$ cat src/rtl/pipe_hazard_ctrl_pkg.sv
// Shared definitions for the pipeline hazard controller.
//   NUM_REGS   : architectural register count, one scoreboard bit per register
//   REG_PC     : register index of the PC; loads to it are handled as branches
//   LD_CNT_W   : width of the outstanding-load counter (covers MAX_LOADS up to 7)
//   hz_state_e : flush sequencer states
package cm0_pipe_pkg;

    localparam int         NUM_REGS = 16;
    localparam logic [3:0] REG_PC   = 4'd15;
    localparam int         LD_CNT_W = 3;

    typedef enum logic [0:0] {
        HZ_IDLE  = 1'b0,
        HZ_FLUSH = 1'b1
    } hz_state_e;

endpackage

$ cat src/rtl/pipe_hazard_ctrl_if.sv
// Decode/execute/writeback side-band bundle for the hazard controller.
//   master : pipeline datapath (drives decode/exe/wb info, consumes hold/flush/bubble)
//   slave  : hazard controller
interface pipe_hazard_ctrl_if;

    logic                                id_valid;
    logic [3:0]                          id_addr_n;
    logic [3:0]                          id_addr_m;
    logic [3:0]                          id_addr_t;
    logic                                id_use_n;
    logic                                id_use_m;
    logic                                id_use_t;
    logic [3:0]                          id_addr_d;
    logic                                id_w_reg_en;
    logic                                id_is_load;
    logic                                exe_ready;
    logic                                exe_branch_taken;
    logic                                wb_load_done;
    logic [3:0]                          wb_addr;
    logic                                if_id_hold;
    logic                                if_id_flush;
    logic                                id_exe_hold;
    logic                                id_exe_bubble;
    logic [cm0_pipe_pkg::NUM_REGS-1:0]   sb_busy;
    logic                                ld_underflow;

    modport master (
        output id_valid, id_addr_n, id_addr_m, id_addr_t, id_use_n, id_use_m, id_use_t,
               id_addr_d, id_w_reg_en, id_is_load, exe_ready, exe_branch_taken,
               wb_load_done, wb_addr,
        input  if_id_hold, if_id_flush, id_exe_hold, id_exe_bubble, sb_busy, ld_underflow
    );

    modport slave (
        input  id_valid, id_addr_n, id_addr_m, id_addr_t, id_use_n, id_use_m, id_use_t,
               id_addr_d, id_w_reg_en, id_is_load, exe_ready, exe_branch_taken,
               wb_load_done, wb_addr,
        output if_id_hold, if_id_flush, id_exe_hold, id_exe_bubble, sb_busy, ld_underflow
    );

endinterface

$ cat src/rtl/pipe_hazard_ctrl_scoreboard.sv
// Load scoreboard: one busy bit per register, outstanding-load counter and a
// sticky underflow flag.
//   clk, rst      : core clock, async active-low reset
//   i_set_en/addr : a load to addr issued this cycle
//   i_clr_en/addr : a load to addr wrote back this cycle
//   o_sb_busy     : busy vector
//   o_ld_cnt      : loads in flight
//   o_underflow   : writeback seen with nothing outstanding (sticky until reset)
module hz_scoreboard
    import cm0_pipe_pkg::*;
(
    input  logic                clk,
    input  logic                rst,
    input  logic                i_set_en,
    input  logic [3:0]          i_set_addr,
    input  logic                i_clr_en,
    input  logic [3:0]          i_clr_addr,
    output logic [NUM_REGS-1:0] o_sb_busy,
    output logic [LD_CNT_W-1:0] o_ld_cnt,
    output logic                o_underflow
);

    logic [NUM_REGS-1:0] r_sb_busy;
    logic [LD_CNT_W-1:0] r_ld_cnt;
    logic                r_underflow;
    logic [NUM_REGS-1:0] w_set_mask;
    logic [NUM_REGS-1:0] w_clr_mask;

    assign w_set_mask = i_set_en ? ({{(NUM_REGS-1){1'b0}}, 1'b1} << i_set_addr) : '0;
    assign w_clr_mask = i_clr_en ? ({{(NUM_REGS-1){1'b0}}, 1'b1} << i_clr_addr) : '0;

    always_ff @(posedge clk or negedge rst) begin
        if (!rst) begin
            r_sb_busy   <= '0;
            r_ld_cnt    <= '0;
            r_underflow <= 1'b0;
        end else begin
            // clear first, then set, so a same-cycle set of the same bit survives
            r_sb_busy <= (r_sb_busy & ~w_clr_mask) | w_set_mask;
            case ({i_set_en, i_clr_en})
                2'b10: r_ld_cnt <= r_ld_cnt + 1'b1;
                2'b01: begin
                    if (r_ld_cnt == '0) r_underflow <= 1'b1;
                    else                r_ld_cnt    <= r_ld_cnt - 1'b1;
                end
                2'b11: begin
                    // net count unchanged; a writeback against an empty count is still bogus
                    if (r_ld_cnt == '0) r_underflow <= 1'b1;
                end
                default: ;
            endcase
        end
    end

    assign o_sb_busy   = r_sb_busy;
    assign o_ld_cnt    = r_ld_cnt;
    assign o_underflow = r_underflow;

endmodule

$ cat src/rtl/pipe_hazard_ctrl.sv
// Stall/flush controller for the ID/EXE pipeline register.
// Detects load-use hazards against the load scoreboard, freezes on bus wait
// and inserts FLUSH_CYCLES bubbles after a taken branch.
//   clk, rst : core clock, async active-low reset
//   bus      : pipe_hazard_ctrl_if.slave (decode/exe/wb info in, hold/flush/bubble out)
//   perf_stall_cnt, perf_flush_cnt : present only when HAZARD_PERF_EN is defined;
//              saturating counts of hazard-stall cycles and accepted taken branches
// Parameters: FLUSH_CYCLES (1..7), MAX_LOADS (1..7)
module pipe_hazard_ctrl
    import cm0_pipe_pkg::*;
#(
    parameter int FLUSH_CYCLES = 2,
    parameter int MAX_LOADS    = 2
) (
    input  logic               clk,
    input  logic               rst,
    pipe_hazard_ctrl_if.slave  bus
`ifdef HAZARD_PERF_EN
    ,
    output logic [31:0]        perf_stall_cnt,
    output logic [31:0]        perf_flush_cnt
`endif
);

    // state    | meaning
    // S_IDLE   | normal issue; hazards stall, taken branch emits first bubble
    // S_FLUSH  | emitting remaining post-branch bubbles, r_flush_cnt left

    localparam logic [0:0]          S_IDLE       = HZ_IDLE;
    localparam logic [0:0]          S_FLUSH      = HZ_FLUSH;
    localparam logic [2:0]          FLUSH_RELOAD = 3'(FLUSH_CYCLES - 1);
    localparam logic [LD_CNT_W-1:0] LD_LIMIT     = LD_CNT_W'(MAX_LOADS);
    localparam bit                  FLUSH_MULTI  = (FLUSH_CYCLES > 1);

    logic [0:0]          r_state;
    logic [2:0]          r_flush_cnt;
    logic [NUM_REGS-1:0] w_sb_busy;
    logic [LD_CNT_W-1:0] w_ld_cnt;
    logic                w_underflow;
    logic                w_in_idle;
    logic                w_hazard;
    logic                w_stall;
    logic                w_issue;
    logic                w_set_en;
    logic [3:0]          w_ctrl;

    assign w_in_idle = (r_state == S_IDLE);

    assign w_hazard = bus.id_valid &
                      ((bus.id_use_n & w_sb_busy[bus.id_addr_n]) |
                       (bus.id_use_m & w_sb_busy[bus.id_addr_m]) |
                       (bus.id_use_t & w_sb_busy[bus.id_addr_t]) |
                       (bus.id_is_load & (w_ld_cnt == LD_LIMIT)));

    assign w_stall  = w_in_idle & bus.exe_ready & ~bus.exe_branch_taken & w_hazard;
    assign w_issue  = w_in_idle & bus.exe_ready & ~bus.exe_branch_taken & ~w_hazard & bus.id_valid;
    assign w_set_en = w_issue & bus.id_is_load & bus.id_w_reg_en & (bus.id_addr_d != REG_PC);

    hz_scoreboard u_sb (
        .clk        (clk),
        .rst        (rst),
        .i_set_en   (w_set_en),
        .i_set_addr (bus.id_addr_d),
        .i_clr_en   (bus.wb_load_done),
        .i_clr_addr (bus.wb_addr),
        .o_sb_busy  (w_sb_busy),
        .o_ld_cnt   (w_ld_cnt),
        .o_underflow(w_underflow)
    );

    always_ff @(posedge clk or negedge rst) begin
        if (!rst) begin
            r_state     <= S_IDLE;
            r_flush_cnt <= '0;
        end else if (bus.exe_ready) begin
            if (bus.exe_branch_taken) begin
                // a branch while already flushing restarts the bubble train
                r_state     <= FLUSH_MULTI ? S_FLUSH : S_IDLE;
                r_flush_cnt <= FLUSH_RELOAD;
            end else if (r_state == S_FLUSH) begin
                if (r_flush_cnt <= 3'd1) begin
                    r_state     <= S_IDLE;
                    r_flush_cnt <= '0;
                end else begin
                    r_flush_cnt <= r_flush_cnt - 3'd1;
                end
            end
        end
    end

    // {if_id_hold, if_id_flush, id_exe_hold, id_exe_bubble}
    always_comb begin
        w_ctrl = 4'b0000;
        if (!bus.exe_ready)                                w_ctrl = 4'b1010;
        else if (!w_in_idle || bus.exe_branch_taken)       w_ctrl = 4'b0101;
        else if (w_hazard)                                 w_ctrl = 4'b1001;
    end

    // outputs are forced quiet while reset is asserted, independent of inputs
    assign bus.if_id_hold    = w_ctrl[3] & rst;
    assign bus.if_id_flush   = w_ctrl[2] & rst;
    assign bus.id_exe_hold   = w_ctrl[1] & rst;
    assign bus.id_exe_bubble = w_ctrl[0] & rst;
    assign bus.sb_busy       = w_sb_busy;
    assign bus.ld_underflow  = w_underflow;

`ifdef HAZARD_PERF_EN
    logic [31:0] r_perf_stall;
    logic [31:0] r_perf_flush;

    always_ff @(posedge clk or negedge rst) begin
        if (!rst) begin
            r_perf_stall <= '0;
            r_perf_flush <= '0;
        end else begin
            if (w_stall && (r_perf_stall != 32'hFFFF_FFFF))
                r_perf_stall <= r_perf_stall + 32'd1;
            if (bus.exe_ready && bus.exe_branch_taken && (r_perf_flush != 32'hFFFF_FFFF))
                r_perf_flush <= r_perf_flush + 32'd1;
        end
    end

    assign perf_stall_cnt = r_perf_stall;
    assign perf_flush_cnt = r_perf_flush;
`else
    logic w_unused_stall;
    assign w_unused_stall = w_stall;
`endif

endmodule

$ cat src/flat_wrapper.sv
// flat-port wrapper written by rule: the top's interface ports become plain ports
module pipe_hazard_ctrl_flat import cm0_pipe_pkg::*;
#(
    parameter int FLUSH_CYCLES = 2,
    parameter int MAX_LOADS    = 2
)
  (clk, rst, bus_id_valid, bus_id_addr_n, bus_id_addr_m, bus_id_addr_t, bus_id_use_n, bus_id_use_m, bus_id_use_t, bus_id_addr_d, bus_id_w_reg_en, bus_id_is_load, bus_exe_ready, bus_exe_branch_taken, bus_wb_load_done, bus_wb_addr, bus_if_id_hold, bus_if_id_flush, bus_id_exe_hold, bus_id_exe_bubble, bus_sb_busy, bus_ld_underflow);
  pipe_hazard_ctrl_if bus_i ();
  input  logic clk;
  input  logic rst;
  input wire logic [$bits(bus_i.id_valid)-1:0] bus_id_valid;
  input wire logic [$bits(bus_i.id_addr_n)-1:0] bus_id_addr_n;
  input wire logic [$bits(bus_i.id_addr_m)-1:0] bus_id_addr_m;
  input wire logic [$bits(bus_i.id_addr_t)-1:0] bus_id_addr_t;
  input wire logic [$bits(bus_i.id_use_n)-1:0] bus_id_use_n;
  input wire logic [$bits(bus_i.id_use_m)-1:0] bus_id_use_m;
  input wire logic [$bits(bus_i.id_use_t)-1:0] bus_id_use_t;
  input wire logic [$bits(bus_i.id_addr_d)-1:0] bus_id_addr_d;
  input wire logic [$bits(bus_i.id_w_reg_en)-1:0] bus_id_w_reg_en;
  input wire logic [$bits(bus_i.id_is_load)-1:0] bus_id_is_load;
  input wire logic [$bits(bus_i.exe_ready)-1:0] bus_exe_ready;
  input wire logic [$bits(bus_i.exe_branch_taken)-1:0] bus_exe_branch_taken;
  input wire logic [$bits(bus_i.wb_load_done)-1:0] bus_wb_load_done;
  input wire logic [$bits(bus_i.wb_addr)-1:0] bus_wb_addr;
  output wire logic [$bits(bus_i.if_id_hold)-1:0] bus_if_id_hold;
  output wire logic [$bits(bus_i.if_id_flush)-1:0] bus_if_id_flush;
  output wire logic [$bits(bus_i.id_exe_hold)-1:0] bus_id_exe_hold;
  output wire logic [$bits(bus_i.id_exe_bubble)-1:0] bus_id_exe_bubble;
  output wire logic [$bits(bus_i.sb_busy)-1:0] bus_sb_busy;
  output wire logic [$bits(bus_i.ld_underflow)-1:0] bus_ld_underflow;
  assign bus_i.id_valid = bus_id_valid;
  assign bus_i.id_addr_n = bus_id_addr_n;
  assign bus_i.id_addr_m = bus_id_addr_m;
  assign bus_i.id_addr_t = bus_id_addr_t;
  assign bus_i.id_use_n = bus_id_use_n;
  assign bus_i.id_use_m = bus_id_use_m;
  assign bus_i.id_use_t = bus_id_use_t;
  assign bus_i.id_addr_d = bus_id_addr_d;
  assign bus_i.id_w_reg_en = bus_id_w_reg_en;
  assign bus_i.id_is_load = bus_id_is_load;
  assign bus_i.exe_ready = bus_exe_ready;
  assign bus_i.exe_branch_taken = bus_exe_branch_taken;
  assign bus_i.wb_load_done = bus_wb_load_done;
  assign bus_i.wb_addr = bus_wb_addr;
  assign bus_if_id_hold = bus_i.if_id_hold;
  assign bus_if_id_flush = bus_i.if_id_flush;
  assign bus_id_exe_hold = bus_i.id_exe_hold;
  assign bus_id_exe_bubble = bus_i.id_exe_bubble;
  assign bus_sb_busy = bus_i.sb_busy;
  assign bus_ld_underflow = bus_i.ld_underflow;
  pipe_hazard_ctrl #(.FLUSH_CYCLES(FLUSH_CYCLES), .MAX_LOADS(MAX_LOADS)) u_core (.clk(clk), .rst(rst), .bus(bus_i));
endmodule
$ cat config.mk
export PLATFORM = asap7
export DESIGN_NAME = pipe_hazard_ctrl_flat
export DESIGN_NICKNAME = d
export VERILOG_FILES = /design/src/rtl/pipe_hazard_ctrl_pkg.sv /design/src/rtl/pipe_hazard_ctrl_if.sv /design/src/rtl/pipe_hazard_ctrl_scoreboard.sv /design/src/rtl/pipe_hazard_ctrl.sv /design/src/flat_wrapper.sv
export SDC_FILE = /design/constraint.sdc
export NUM_CORES = 1
export LEC_CHECK = 0
export BUFFER_PORTS_ARGS = -buffer_cell BUFx2_ASAP7_75t_R
export CAP_MARGIN = 20
export CORE_MARGIN = 1.2
export CORE_UTILIZATION = 38
export CORNER = WC
export DETAILED_ROUTE_END_ITERATION = 6
export HOLD_SLACK_MARGIN = 15.0
export PLACE_DENSITY = 0.73
export SLEW_MARGIN = 20
export SYNTH_ARGS = -nofsm -noshare
export SYNTH_HDL_FRONTEND = slang
export SYNTH_SLANG_ARGS = --single-unit
$ cat constraint.sdc
# times in ps, capacitances in fF
create_clock -name clk -period 760 [get_ports clk]
set_input_delay 0 -clock clk [delete_from_list [all_inputs] [get_ports clk]]
set_output_delay 0 -clock clk [all_outputs]
set_load 2 [all_outputs]
==> flow_metrics.env, run 1 <==
export IMPL_reg2regPathDepth=10
export IMPL_yosys_warnings=1
export IMPL_root_buffer="BUFx2"
export IMPL_period_minus_slack_ps=619.5
export IMPL_syn_area_um2=28.55
export IMPL_port_buffers=51
export IMPL_yosysTopAreaCellShare=0.3187
export IMPL_cap_violations=0
export IMPL_numCtsBuffers=3
export IMPL_slew_violations=0
export IMPL_drive_gt1_frac=0.4116
export IMPL_fin_cells=390
export IMPL_synth_common_cells="38 x INVx1, 29 x NAND2x1, 27 x OA211x2, 24 x DFFASRHQNx1"
export IMPL_critPathArrivalTime_ps=672
export IMPL_status="finished clean"
export IMPL_totalWireLength_um=664
export IMPL_clock_skew_ps=6.575
export IMPL_cp_max_fo=9
export IMPL_post_cts_setup_buffers=0
export IMPL_die_w_um=11.07
export IMPL_die_y_um=11.07
export IMPL_vias=2533
export IMPL_hpwlAfterDp_um=524.3
export IMPL_num_rows=31
export IMPL_crit_path_end_kind="flop"
export IMPL_synth_area_leader_cell="DFFASRHQNx1"
export IMPL_hold_path_class="input port to flop"
export IMPL_dr_pass1_iters=2
export IMPL_worst_pin_slew_ps=164.7
export IMPL_grt_usage=0.06642
export IMPL_setup_violations=0
export IMPL_cts_tree="built"
export IMPL_globalplace_congestion=0.5779
export IMPL_antennaDiodeCount=0
export IMPL_first_global_vias=2323
export IMPL_synth_compound_area_share=0.3228
export IMPL_finalNetCount=361
export IMPL_critPathKind="flop to flop"
export IMPL_syn_area_per_cell_um2=0.1231
export IMPL_power_leakage_nw=348.7
export IMPL_synth_comb_area_leader="compound AO/OA/AOI/OAI gates"
export IMPL_ios=52
export IMPL_dieArea_um2=122.5
export IMPL_cts_resized=0
export IMPL_h_tree_depth=1
export IMPL_synthSimpleGateAreaFrac=0.2319
export IMPL_yosys_top_cells_area="DFFASRHQNx1 32%, OA211x2 11%, NAND2x1 8.9%"
export IMPL_netlist_instances=232
export IMPL_finalSetupTns_ps=0
export IMPL_synthAdderAreaFrac=0
export IMPL_synth_async_reset_ratio=1.000
export IMPL_layout_setup_ws_ps=140.5
export IMPL_coreArea_um2=71.86
export IMPL_post_route_period_util=0.8151
export IMPL_rsz0062_at_grt="false"
export IMPL_worstHoldPathCells=4
export IMPL_grt_max_degree=25
export IMPL_yosysMostFrequentCell="INVx1"
export IMPL_crit_path_start_kind="flop"
export IMPL_clk_latency_ps=71
export IMPL_synth_xor_area_share=0.005618
export IMPL_post_drt_via_cell_ratio=6.495
export IMPL_synth_seq_cells=24
export IMPL_maxSlewHeadroom=0.4854
export IMPL_max_freq_mhz=1614
export IMPL_dp_slack_ps=193.2
export IMPL_drc=0
export IMPL_ant_nets=0
export IMPL_cp_data_required_time_ps=813
export IMPL_synth_ff_type="DFFASRHQNx1"
export IMPL_numClockSinks=24
export IMPL_clk_path_buf_depth=2
export IMPL_fin_util=0.4983
export IMPL_post_drt_wl_per_cell_um=1.703
export IMPL_clk_pin_slew_ps=60
export IMPL_peakVddDrop_uv=771.6
export IMPL_dr_first_iter_drc_count=58
export IMPL_finalHoldViolCount=0
export IMPL_seq_area_frac_synth=0.3187
export IMPL_grt_pass1_wl_um=1083
export IMPL_dp_cells=356
export IMPL_overflow=0
export IMPL_hold_buffers=31
export IMPL_power_density_mw_per_mm2=2505
export IMPL_start_util=0.3972
export IMPL_area_delta_synth_final_pct=25.43
export IMPL_synthDistinctLibCells=29
state kept, by name, indices dropped and copies added, names as in the netlist:
signal                   flops
u_core.u_sb.o_ld_cnt         3
u_core.r_state               1
u_core.u_sb.o_sb_busy       16
u_core.u_sb.o_underflow      1
u_core.r_flush_cnt           3
stage by stage:
| stage | area [um2] | hold WS [ps] | power (mW) |
|---|---|---|---|
| global placement | 33.33 | 38.35 | 0.07586 |
| floorplan | 29.55 | -28.25 | 0.06500 |
| global route | 35.81 | 15.34 | 0.09356 |
| finish | 35.81 | 16.76 | 0.08971 |
| CTS | 35.81 | 15.80 | 0.08962 |
| detailed placement | 33.33 | 40.34 | 0.07599 |
placed cells by master, fill, tap and decap left out, types with 2 or more instances in the layout:
master,netlist,routed
OAI21x1,2,2
BUFx2,4,85
AND4x1,5,5
AND3x1,11,11
OR2x2,2,2
AO21x1,20,20
AO21x2,6,6
AOI21x1,20,20
OA21x2,2,2
DFFASRHQNx1,24,24
OR4x1,5,5
TIEHIx1,1,24
INVx1,38,38
NOR2x1,10,10
OA33x2,2,2
OA211x2,27,27
AND2x2,8,8
NAND2x1,29,29
report_power, final:
group | total [mW] | internal, mW | switching [mW]
clock | 0.0115 | 0.00321 | 0.00826
combinational | 0.0423 | 0.0215 | 0.0205
sequential | 0.0359 | 0.0284 | 0.00745
worst paths after layout:
| path | end | startpoint | slack, ps |
|---|---|---|---|
| max | u_core.u_sb.o_sb_busy[8] | u_core.u_sb.o_sb_busy[2] | 140 |
| min | u_core.u_sb.o_underflow | bus_wb_load_done | 17 |
| max reg2reg | u_core.u_sb.o_sb_busy[8] | u_core.u_sb.o_sb_busy[2] | 140 |
| min reg2reg | u_core.r_flush_cnt[0] | u_core.r_flush_cnt[0] | 105 |
| max in group asynchronous | u_core.u_sb.o_ld_cnt[0] | rst | 687 |
| min in group asynchronous | u_core.r_flush_cnt[1] | rst | 21 |
metal layers:
metal,track usage,share of wire,routed length [um]
M7,0,0,0
M6,0,0,0
M5,0.01624,0.027,18
M4,0.01667,0.12,81
M3,0.1301,0.47,312
M2,0.1600,0.38,250
kinds of logic (layout without fill, tap and decap cells):
logic type	after synthesis	in the layout
other	1	24
flip-flops	24	24
buffers and inverters	50	123
AND/OR/NAND/NOR	73	73
XOR/XNOR	1	1
AO/OA/AOI/OAI	83	83
final cells by class:
cell class,count,area (um2)
flip-flops and latches,24,9.098
clock buffers,3,0.2187
inverters,38,1.662
tie cells,24,1.050
repair buffers,82,5.978
fillers,381,36.06
well taps,62,1.808
multi-input cells,157,15.99
critical path, cell delays in order, from the launching register on:
cell         delay [ps]
DFFASRHQNx1         141
NAND2x1              22
OA211x2              56
OR4x1                61
AND4x1               29
OR5x1                99
NOR2x2               48
AND3x1               53
BUFx2                37
AO21x1               27
BUFx2                25
Note: power is estimated with default switching activity, not from simulation.
==> inputs of run 2 (changes only) <==
- clock period: 760 -> 620 ps (I/O delays scaled with it)
==> flow_metrics.env, run 2 (synthesis gave the netlist of run 1 again) <==
export IMPL_grt_usage=0.06582
export IMPL_hold_path_class="input port to asynchronous set/reset pin"
export IMPL_dpl_cell_area_um2=33.33
export IMPL_post_drt_via_cell_ratio=6.135
export IMPL_power_density_mw_per_mm2=3121
export IMPL_hpwlAfterDp_um=545.3
export IMPL_grt_max_degree=25
export IMPL_cts_resized=0
export IMPL_status="finished clean"
export IMPL_maxSlewHeadroom=0.5017
export IMPL_cts_tree="built"
export IMPL_finalNetCount=370
export IMPL_first_global_vias=2316
export IMPL_final_common_cell="BUFx2"
export IMPL_totalWireLength_um=668
export IMPL_layout_common_cells="93 x BUFx2, 38 x INVx1, 29 x NAND2x1"
export IMPL_start_util=0.3972
export IMPL_clk_path_buf_depth=2
export IMPL_vias=2454
export IMPL_num_rows=31
export IMPL_die_w_um=11.07
export IMPL_post_route_period_util=0.9862
export IMPL_cp_data_required_time_ps=620
export IMPL_rsz0062_at_grt="true"
export IMPL_coreArea_um2=71.86
export IMPL_drive_gt1_frac=0.4290
export IMPL_period_minus_slack_ps=611.5
export IMPL_holdWs_ps=12.10
export IMPL_clock_skew_ps=10.89
export IMPL_crit_path_start_kind="flop"
export IMPL_root_buffer="BUFx2"
export IMPL_area_delta_synth_final_pct=28.24
export IMPL_grt_pass1_wl_um=1061
export IMPL_max_freq_mhz=1635
export IMPL_n_fill_cell=403
export IMPL_cap_violations=0
export IMPL_dr_first_iter_drc_count=51
export IMPL_fin_util=0.5094
export IMPL_peakVddDrop_uv=917.5
export IMPL_numClockSinks=24
export IMPL_stdcell_area_um2=36.61
export IMPL_dieArea_um2=122.5
export IMPL_power_leakage_nw=360.9
export IMPL_drc=0
export IMPL_slew_violations=0
export IMPL_fin_cells=400
export IMPL_clk_latency_ps=76
export IMPL_port_buffers=51
export IMPL_cp_max_fo=4
export IMPL_dr_pass1_iters=4
export IMPL_dp_cells=356
export IMPL_finalPower_mw=0.1143
export IMPL_ant_nets=0
export IMPL_ios=52
export IMPL_largest_reg_flops=16
export IMPL_h_tree_depth=1
export IMPL_numCtsBuffers=3
export IMPL_crit_path_end_kind="output port"
export IMPL_clk_pin_slew_ps=70
export IMPL_die_y_um=11.07
export IMPL_globalplace_congestion=0.5733
export IMPL_overflow=0
export IMPL_antennaDiodeCount=0
export IMPL_critPathArrivalTime_ps=611
export IMPL_critPathKind="flop to output port"
export IMPL_setup_violations=0
export IMPL_finalHoldViolCount=0
export IMPL_worst_pin_slew_ps=159.5
export IMPL_post_drt_wl_per_cell_um=1.670
run 2: metal layers:
layer  global-route usage  up-vias  part of all wire  wire length [um]
M1                      -      989                 -                 -
M2                 0.1496     1293              0.39               259
M3                 0.1344      151              0.48               320
M4                0.01667       21             0.096                64
M5                0.01861        0             0.034                23
M6                      0        0                 0                 0
M7                      0        -                 0                 0
run 2: final timing paths:
| kind | startpoint | to | slack, ps | cells past startpoint |
|---|---|---|---|---|
| max | u_core.u_sb.o_sb_busy[6] | bus_id_exe_bubble | 9 | 8 |
| min in group clk | bus_id_addr_d[2] | u_core.u_sb.o_sb_busy[11] | 14 | 5 |
| min | rst | u_core.r_flush_cnt[2] | 12 | 4 |
| max reg2reg | u_core.u_sb.o_sb_busy[6] | u_core.u_sb.o_sb_busy[10] | 19 | 10 |
| min reg2reg | u_core.r_flush_cnt[0] | u_core.r_flush_cnt[0] | 105 | 2 |
| max in group asynchronous | rst | u_core.u_sb.o_ld_cnt[0] | 553 | 4 |
run 2: critical path, stage by stage, from the launching register on:
cell,delay (ps)
DFFASRHQNx1,133
NAND2x1,21
OA211x2,56
OR4x1,61
AND4x1,29
OR5x1,98
AND2x2,50
OA211x2,49
BUFx2,36
run 2: power breakdown:
| part | internal (mW) | leakage [nW] | switching, mW |
|---|---|---|---|
| combinational | 0.0283 | 305 | 0.0268 |
| clock | 0.00451 | 3.89 | 0.0112 |
| sequential | 0.0349 | 52.1 | 0.00814 |
| total | 0.0677 | 361 | 0.0462 |
run 2: cell type report:
type,count,area (um2),share of cell area
Inverter,38,1.662,0.04540
Multi-Input combinational cell,157,15.99,0.4369
Sequential cell,24,9.098,0.2485
Clock buffer,3,0.2187,0.005974
Tap cell,62,1.808,0.04938
Clock inverter,1,0.07290,0.001991
Timing Repair Buffer,91,6.707,0.1832
Tie cell,24,1.050,0.02867
run 2: stage by stage:
step | TNS [ps] | setup slack [ps]
detailed placement | 0 | 54.28
CTS | 0 | 2.773
global route | -2.973 | -2.973
floorplan | 0 | 72.15
global placement | 0 | 57.96
finish | 0 | 8.528
run 2: what timing repair did:
action                                  in CTS  in global routing
endpoints found under the setup margin       0                  3
setup buffers                                0                  7
hold endpoints to repair                    47                  1
hold buffers                                32                  1
==> inputs of run 3 (changes only) <==
- PLACE_DENSITY: 0.73 -> default
- SLEW_MARGIN: 20 -> 10
==> flow_metrics.env, run 3 (synthesis gave the netlist of run 1 again) <==
export IMPL_dr_pass1_iters=2
export IMPL_dr_first_iter_drc_count=103
export IMPL_cp_max_fo=4
export IMPL_crit_path_start_kind="flop"
export IMPL_power_leakage_nw=355.8
export IMPL_layout_common_cells="89 x BUFx2, 38 x INVx1, 29 x NAND2x1"
export IMPL_post_route_period_util=0.9719
export IMPL_grt_usage=0.06736
export IMPL_worst_pin_slew_ps=164.4
export IMPL_finalSetupTns_ps=0
export IMPL_num_rows=31
export IMPL_critPathArrivalTime_ps=603
export IMPL_cp_cell_sequence="NAND2x1 > OA211x2 > OA33x2 > AND4x1 > OR5x1 > AND2x2 > OA211x2 > BUFx2"
export IMPL_cpPeakStageDelay_ps=131
export IMPL_h_tree_depth=1
export IMPL_ios=52
export IMPL_power_density_mw_per_mm2=3068
export IMPL_drc=0
export IMPL_maxSlewHeadroom=0.4862
export IMPL_status="finished clean"
export IMPL_finalHoldViolCount=0
export IMPL_crit_path_end_kind="output port"
export IMPL_antennaDiodeCount=0
export IMPL_numClockSinks=24
export IMPL_cp_data_required_time_ps=620
export IMPL_clk_latency_ps=71
export IMPL_first_global_vias=2294
export IMPL_root_buffer="BUFx2"
export IMPL_grt_pass1_wl_um=1090
export IMPL_clock_skew_ps=6.697
export IMPL_vias=2476
export IMPL_dr_wl_m3_um=345
export IMPL_m2_length_um=245
export IMPL_post_drt_via_cell_ratio=6.253
export IMPL_final_common_cell="BUFx2"
export IMPL_coreArea_um2=71.86
export IMPL_dieArea_um2=122.5
export IMPL_numCtsBuffers=3
export IMPL_start_util=0.3972
export IMPL_totalWireLength_um=683
export IMPL_grt_max_degree=25
export IMPL_overflow=0
export IMPL_die_y_um=11.07
export IMPL_slew_violations=0
export IMPL_cap_violations=0
export IMPL_finalNetCount=367
export IMPL_globalplace_congestion=0.5309
export IMPL_hold_path_class="input port to flop"
export IMPL_setup_violations=0
export IMPL_crit_top_cell="OA211x2"
export IMPL_reg2regPathDepth=10
export IMPL_clk_path_buf_depth=2
export IMPL_crit_slowest_cell="DFFASRHQNx1"
export IMPL_die_w_um=11.07
export IMPL_hpwlAfterDp_um=541.5
export IMPL_regArea_um2=9.098
export IMPL_period_minus_slack_ps=602.6
export IMPL_cts_resized=0
export IMPL_post_drt_wl_per_cell_um=1.725
export IMPL_dr_wl_m4_um=63
export IMPL_clk_pin_slew_ps=59
export IMPL_rsz0062_at_grt="false"
export IMPL_ant_nets=0
export IMPL_fin_util=0.5048
export IMPL_port_buffers=51
export IMPL_multi_input_area_um2=15.99
export IMPL_worstHoldPathCells=5
export IMPL_n_fill_cell=448
export IMPL_largest_reg_flops=16
export IMPL_max_freq_mhz=1660
export IMPL_cts_tree="built"
export IMPL_peakVddDrop_uv=837.5
export IMPL_area_delta_synth_final_pct=27.07
export IMPL_critPathKind="flop to output port"
export IMPL_drive_gt1_frac=0.4222
==> run 3: cell count changes in the layout (fill, tap and decap cells not counted) <==
cell / change
BUFx6f: -1
INVx3: -1
BUFx3: +2
BUFx2: -4
==> run 3: final cells by class <==
type,count,area share
multi-input combinational,157,0.4409
sequential,24,0.2508
timing repair buffer,88,0.1777
tap,62,0.04984
inverter,38,0.04582
tie,24,0.02894
clock buffer,3,0.006029
==> run 3: path summary, 6_finish.rpt <==
kind,start,end,slack (ps)
worst max-delay path,u_core.u_sb.o_sb_busy[14],bus_id_exe_bubble,17
worst min-delay path,bus_id_addr_d[1],u_core.u_sb.o_sb_busy[12],20
worst max register to register,u_core.u_sb.o_sb_busy[15],u_core.u_sb.o_sb_busy[9],21
worst min register to register,u_core.r_flush_cnt[0],u_core.r_flush_cnt[0],104
max in group asynchronous,rst,u_core.u_sb.o_sb_busy[13],540
min in group asynchronous,rst,u_core.u_sb.o_sb_busy[9],33
==> run 3: metrics by stage <==
step	instances	setup slack, ps	hold slack [ps]	power [mW]	cell area [um2]
finish	396	17.43	19.65	0.1113	36.28
global route	396	1.005	17.55	0.1165	36.28
floorplan	255	72.15	-28.25	0.07961	29.55
global placement	356	53.48	40.26	0.09273	33.33
CTS	390	5.310	16.15	0.1100	35.81
detailed placement	356	49.78	41.79	0.09290	33.33
==> run 3: worst max-delay path, delay by kind of cell, from the launching register on <==
kind / cells / cell delay (ps)
flops: 1 / 131
compound gates: 3 / 165
simple gates: 4 / 198
buf+inv: 1 / 35
==> run 3: report_power, final <==
group | internal [mW] | switching, mW
sequential | 0.0349 | 0.00840
combinational | 0.0278 | 0.0259
clock | 0.00394 | 0.0100
==> run 3: routing by layer <==
metal  vias to the layer above  share of wire  GRT usage
M7                           -              0          0
M6                           0              0          0
M5                           0          0.042    0.02166
M4                          33          0.092    0.01732
M3                         142           0.51     0.1432
M2                        1319           0.36     0.1439
M1                         982              -          -
==> run 3: what timing repair did <==
| action | in CTS | in global routing |
|---|---|---|
| setup buffers | 0 | 6 |
| hold buffers | 31 | 0 |
| endpoints found under the setup margin | 0 | 3 |
| hold endpoints to repair | 47 | 0 |
